### src/rtl/popcnt_acc.sv
// Two-stage popcount accumulator: S1 counts one beat, S2 accumulates
// the beats of a vector and emits a clamped sum plus binarised activation.
module popcnt_acc #(
    parameter int INPUT_WIDTH   = 144,
    parameter int NUM_BEATS_MAX = 16,
    parameter int OUTPUT_WIDTH  = $clog2(INPUT_WIDTH*NUM_BEATS_MAX+1)
) (
    input  logic                    clk_i,
    input  logic                    rst_ni,
    input  logic                    clear_i,
    input  logic                    in_valid_i,
    output logic                    in_ready_o,
    input  logic [INPUT_WIDTH-1:0]  data_i,
    input  logic [INPUT_WIDTH-1:0]  weight_i,
    input  logic                    xnor_en_i,
    input  logic                    last_i,
    input  logic [OUTPUT_WIDTH-1:0] threshold_i,
    output logic                    out_valid_o,
    input  logic                    out_ready_i,
    output logic [OUTPUT_WIDTH-1:0] sum_o,
    output logic                    bin_o,
    output logic                    sat_o
);

    localparam int CW = $clog2(INPUT_WIDTH+1);
    localparam int AW = OUTPUT_WIDTH + 1;

    logic                    adv;
    logic                    fire;
    logic [INPUT_WIDTH-1:0]  word;
    logic [CW-1:0]           cnt;

    logic                    s1_valid;
    logic [CW-1:0]           s1_cnt;
    logic                    s1_last;
    logic [OUTPUT_WIDTH-1:0] s1_thr;

    logic [OUTPUT_WIDTH-1:0] acc;
    logic                    sat;
    logic [AW-1:0]           acc_sum;
    logic                    over;
    logic [OUTPUT_WIDTH-1:0] clamped;

    // A stalled, unconsumed result freezes the whole pipe
    assign adv        = !(out_valid_o && !out_ready_i);
    assign in_ready_o = adv && !clear_i && rst_ni;
    assign fire       = in_valid_i && in_ready_o;

    always_comb begin
        word = xnor_en_i ? ~(data_i ^ weight_i) : data_i;
        cnt  = '0;
        for (int i = 0; i < INPUT_WIDTH; i++) begin
            cnt = cnt + CW'(word[i]);
        end
    end

    assign acc_sum = {1'b0, acc} + AW'(s1_cnt);
    assign over    = acc_sum[OUTPUT_WIDTH];
    assign clamped = over ? '1 : acc_sum[OUTPUT_WIDTH-1:0];

    always_ff @(posedge clk_i) begin
        if (!rst_ni) begin
            s1_valid    <= 1'b0;
            s1_cnt      <= '0;
            s1_last     <= 1'b0;
            s1_thr      <= '0;
            acc         <= '0;
            sat         <= 1'b0;
            out_valid_o <= 1'b0;
            sum_o       <= '0;
            bin_o       <= 1'b0;
            sat_o       <= 1'b0;
        end else if (clear_i) begin
            s1_valid    <= 1'b0;
            acc         <= '0;
            sat         <= 1'b0;
            out_valid_o <= 1'b0;
        end else if (adv) begin
            s1_valid <= fire;
            if (fire) begin
                s1_cnt  <= cnt;
                s1_last <= last_i;
                s1_thr  <= threshold_i;
            end
            out_valid_o <= s1_valid && s1_last;
            if (s1_valid) begin
                if (s1_last) begin
                    sum_o <= clamped;
                    bin_o <= (clamped >= s1_thr);
                    sat_o <= sat | over;
                    acc   <= '0;
                    sat   <= 1'b0;
                end else begin
                    acc <= clamped;
                    sat <= sat | over;
                end
            end
        end
    end

endmodule

### config.mk
export PLATFORM = ihp-sg13g2
export DESIGN_NAME = popcnt_acc
export DESIGN_NICKNAME = d
export VERILOG_FILES = /design/src/rtl/popcnt_acc.sv
export SDC_FILE = /design/constraint.sdc
export NUM_CORES = 1
export LEC_CHECK = 0
export BUFFER_PORTS_ARGS = -buffer_cell sg13g2_buf_4
export CAP_MARGIN = 20
export CORE_MARGIN = 18
export CORE_UTILIZATION = 60
export DETAILED_ROUTE_END_ITERATION = 6
export GPL_TIMING_DRIVEN = 0
export PLACE_DENSITY = 0.91
export SLEW_MARGIN = 20
export SYNTH_ARGS = -nofsm -noshare
export SYNTH_HDL_FRONTEND = slang
export SYNTH_SLANG_ARGS = --single-unit
### constraint.sdc
create_clock -name clk_i -period 5.2 [get_ports clk_i]
set_input_delay 1.04 -clock clk_i [delete_from_list [all_inputs] [get_ports clk_i]]
set_output_delay 1.04 -clock clk_i [all_outputs]
set_load 0.005 [all_outputs]
==> results_dict.tcl <==
set metrics [dict create \
    status "finished, violations left" \
    violations "setup timing" \
    final_cell_area_um2 34500 \
    clk_pin_slew_ns 0.03 \
    start_kind "primary input" \
    fmax_mhz 181 \
    setup_viol 5 \
    drv_cap 0 \
    core_um2 43900 \
    yosys-top-cells-area "xnor2_1 (16%), dfrbpq_1 (9.1%), a21oi_1 (7.6%)" \
    ys_types 39 \
    drc 0 \
    fin_ws_ns -0.332 \
    diodes 0 \
    fin_nets 3354 \
    portBuffers 207 \
    cp-startpoint "xnor_en_i" \
    start_util 0.611 \
    ys_ff_latch 50 \
    ios 323 \
    worstPathMaxFanout 7 \
    cts-root-buf "buf_8" \
    regToRegStartpoint "s1_cnt[0]" \
    cpMostUsedCell "buf_16" \
    cp_slowest_cell "xnor2_1" \
    synth.largest_area_cell "xnor2_1" \
    vias 20500 \
    track_usage 0.173 \
    hold_buffers 0 \
    drt_iter0_drc 2207 \
    finalCriticalPeriod_ns 5.53 \
    hp-start "s1_thr[4]" \
    grt_max_degree 9 \
    area_delta_synth_final_pct 28.6 \
    clock_path_buffers 2 \
    hp-class "register to register" \
    wl_per_cell_um 28.6 \
    clock_sinks 50 \
    dpl.hpwl_mm 63.5 \
    drive_above_1_share 0.141 \
    grt_pass1_wl_mm 126 \
    synth_most_common_cell "xnor2_1" \
    synth_area_per_cell_um2 10.8 \
    grt_pass1_vias 18200 \
    arrival_ns 5.57 \
    critPathKind "primary input to register" \
    h-tree-depth 3 \
    die_x_um 248 \
    skew_ns 0.00199 \
    vias_per_cell 6.73 \
    drt_wl_total_mm 87.3 \
    clk_latency_ns 0.17 \
    fin_crit_sh 1.06 \
    dieArea_um2 61300 \
    end_kind "register" \
    drv_fanout 0 \
    routabilityCongestion 0.606 \
    drtAntennaViolNets 0 \
    drv_slew 0 \
    overflow 0 \
    worstPathRequired_ns 5.24 \
    worstMarginPinSlew_ns 0.406 \
    firstDrtPassIters 5 \
    cts_inserted_buffers 9 \
    nWellTaps 0 \
    ys_seq_area_frac 0.0912 \
    synthCells 2486 \
    dpl_cell_area_um2 30600 \
    rows 55 \
    synth.top_cell.area_share 0.162 \
    die_h_um 248 \
    ys.flop_type "dfrbpq_1" \
    cts_tree "done" \
    rsz0062_at_grt "yes" \
    antenna_found_initial 0 \
    final_hold_viol_count 0 \
    relSlewSlack 0.838 \
    synth_warnings 1 \
    synth_area_um2 26800 \
    synth_top_cells_by_count "xnor2_1 (299), nand2_1 (226), a21oi_1 (225)" \
    critPathMaxStageDelay_ns 0.20 \
]
-- flip-flops by register name, indices dropped and copies added, names as in the netlist --
| register | count |
|---|---|
| acc | 12 |
| s1_thr | 12 |
| sum_o | 12 |
| s1_cnt | 8 |
| bin_o | 1 |
| out_valid_o | 1 |
| s1_last | 1 |
| s1_valid | 1 |
| sat | 1 |
| sat_o | 1 |
-- layer usage --
metal | GRT usage | up-vias | wire length, um
Metal2 | 0.428 | 9098 | 37700
Metal4 | 0.0443 | 97 | 15200
Metal5 | 0 | - | 500
Metal1 | - | 9337 | -
Metal3 | 0.243 | 2000 | 34000
-- kinds of logic after synthesis --
| group | synth area share |
|---|---|
| multiplexers | 0.0210 |
| flip-flops | 0.0912 |
| other | 0.000270 |
| XOR/XNOR | 0.236 |
| buffers and inverters | 0.111 |
| AND/OR/NAND/NOR | 0.322 |
| AO/OA/AOI/OAI | 0.218 |
-- final cells by class --
cell class | instances | area [um^2]
inverters | 95 | 523
plain buffers | 274 | 2940
tie cells | 50 | 363
multi-input cells | 2058 | 21700
repair buffers | 509 | 6280
clock inverters | 6 | 32.7
fillers | 1807 | 9380
flip-flops and latches | 50 | 2450
clock buffers | 9 | 212
-- final timing paths --
path,endpoint,slack [ns],cells after the start
worst max-delay path,s1_cnt[6],-0.33,37
worst min register to register,s1_thr[4],0.30,2
worst max register to register,bin_o,1.33,32
worst min-delay path,s1_thr[4],0.30,2
-- metrics by stage --
| stage | instances | setup TNS [ns] | hold slack, ns | setup slack, ns | utilization |
|---|---|---|---|---|---|
| after floorplan | 2535 | 0 | 0.262 | 0.347 | - |
| after global placement | 2742 | -1.61 | 0.273 | -0.403 | 0.688 |
| after detailed placement | 2799 | -19.74 | 0.275 | -2.85 | 0.697 |
| after CTS | 2998 | -0.00302 | 0.295 | -0.00302 | 0.773 |
| after global routing | 3051 | -2.82 | 0.313 | -0.691 | 0.786 |
| final | 3051 | -0.992 | 0.300 | -0.332 | 0.786 |
-- cells in the final DEF, fill, tap and decap left out, types with 15 or more instances in the layout --
master	instances
and3_1	19
nand2_1	221
inv_1	100
o21ai_1	221
buf_4	227
buf_16	38
buf_8	28
nor2b_1	94
a221oi_1	32
nand2b_1	107
dfrbpq_1	50
tiehi	50
a21oi_1	204
or2_1	53
mux2_1	29
nor4_1	20
xor2_1	138
nor2_1	212
xnor2_1	299
nand4_1	21
a21oi_2	22
a22oi_1	66
nor3_1	45
or3_1	15
buf_1	428
nand3_1	67
a21o_1	48
buf_2	71
and2_1	52
-- what timing repair did --
| action | in CTS | in global routing |
|---|---|---|
| setup endpoints to repair | 8 | 6 |
| hold endpoints to repair | 0 | 0 |
| resized for setup | 203 | 34 |
| setup buffers | 190 | 68 |
| pin swaps | 110 | 91 |
-- worst max-delay path: cells and delay by family --
family,cells,cell delay (ns)
buf+inv,15,1.40
compound gates,4,0.48
simple gates,6,0.83
mux,1,0.19
xor+xnor,11,1.65
Power is not shown: default switching activity piles up to over one toggle a cycle in this logic, so the estimate is an artifact.
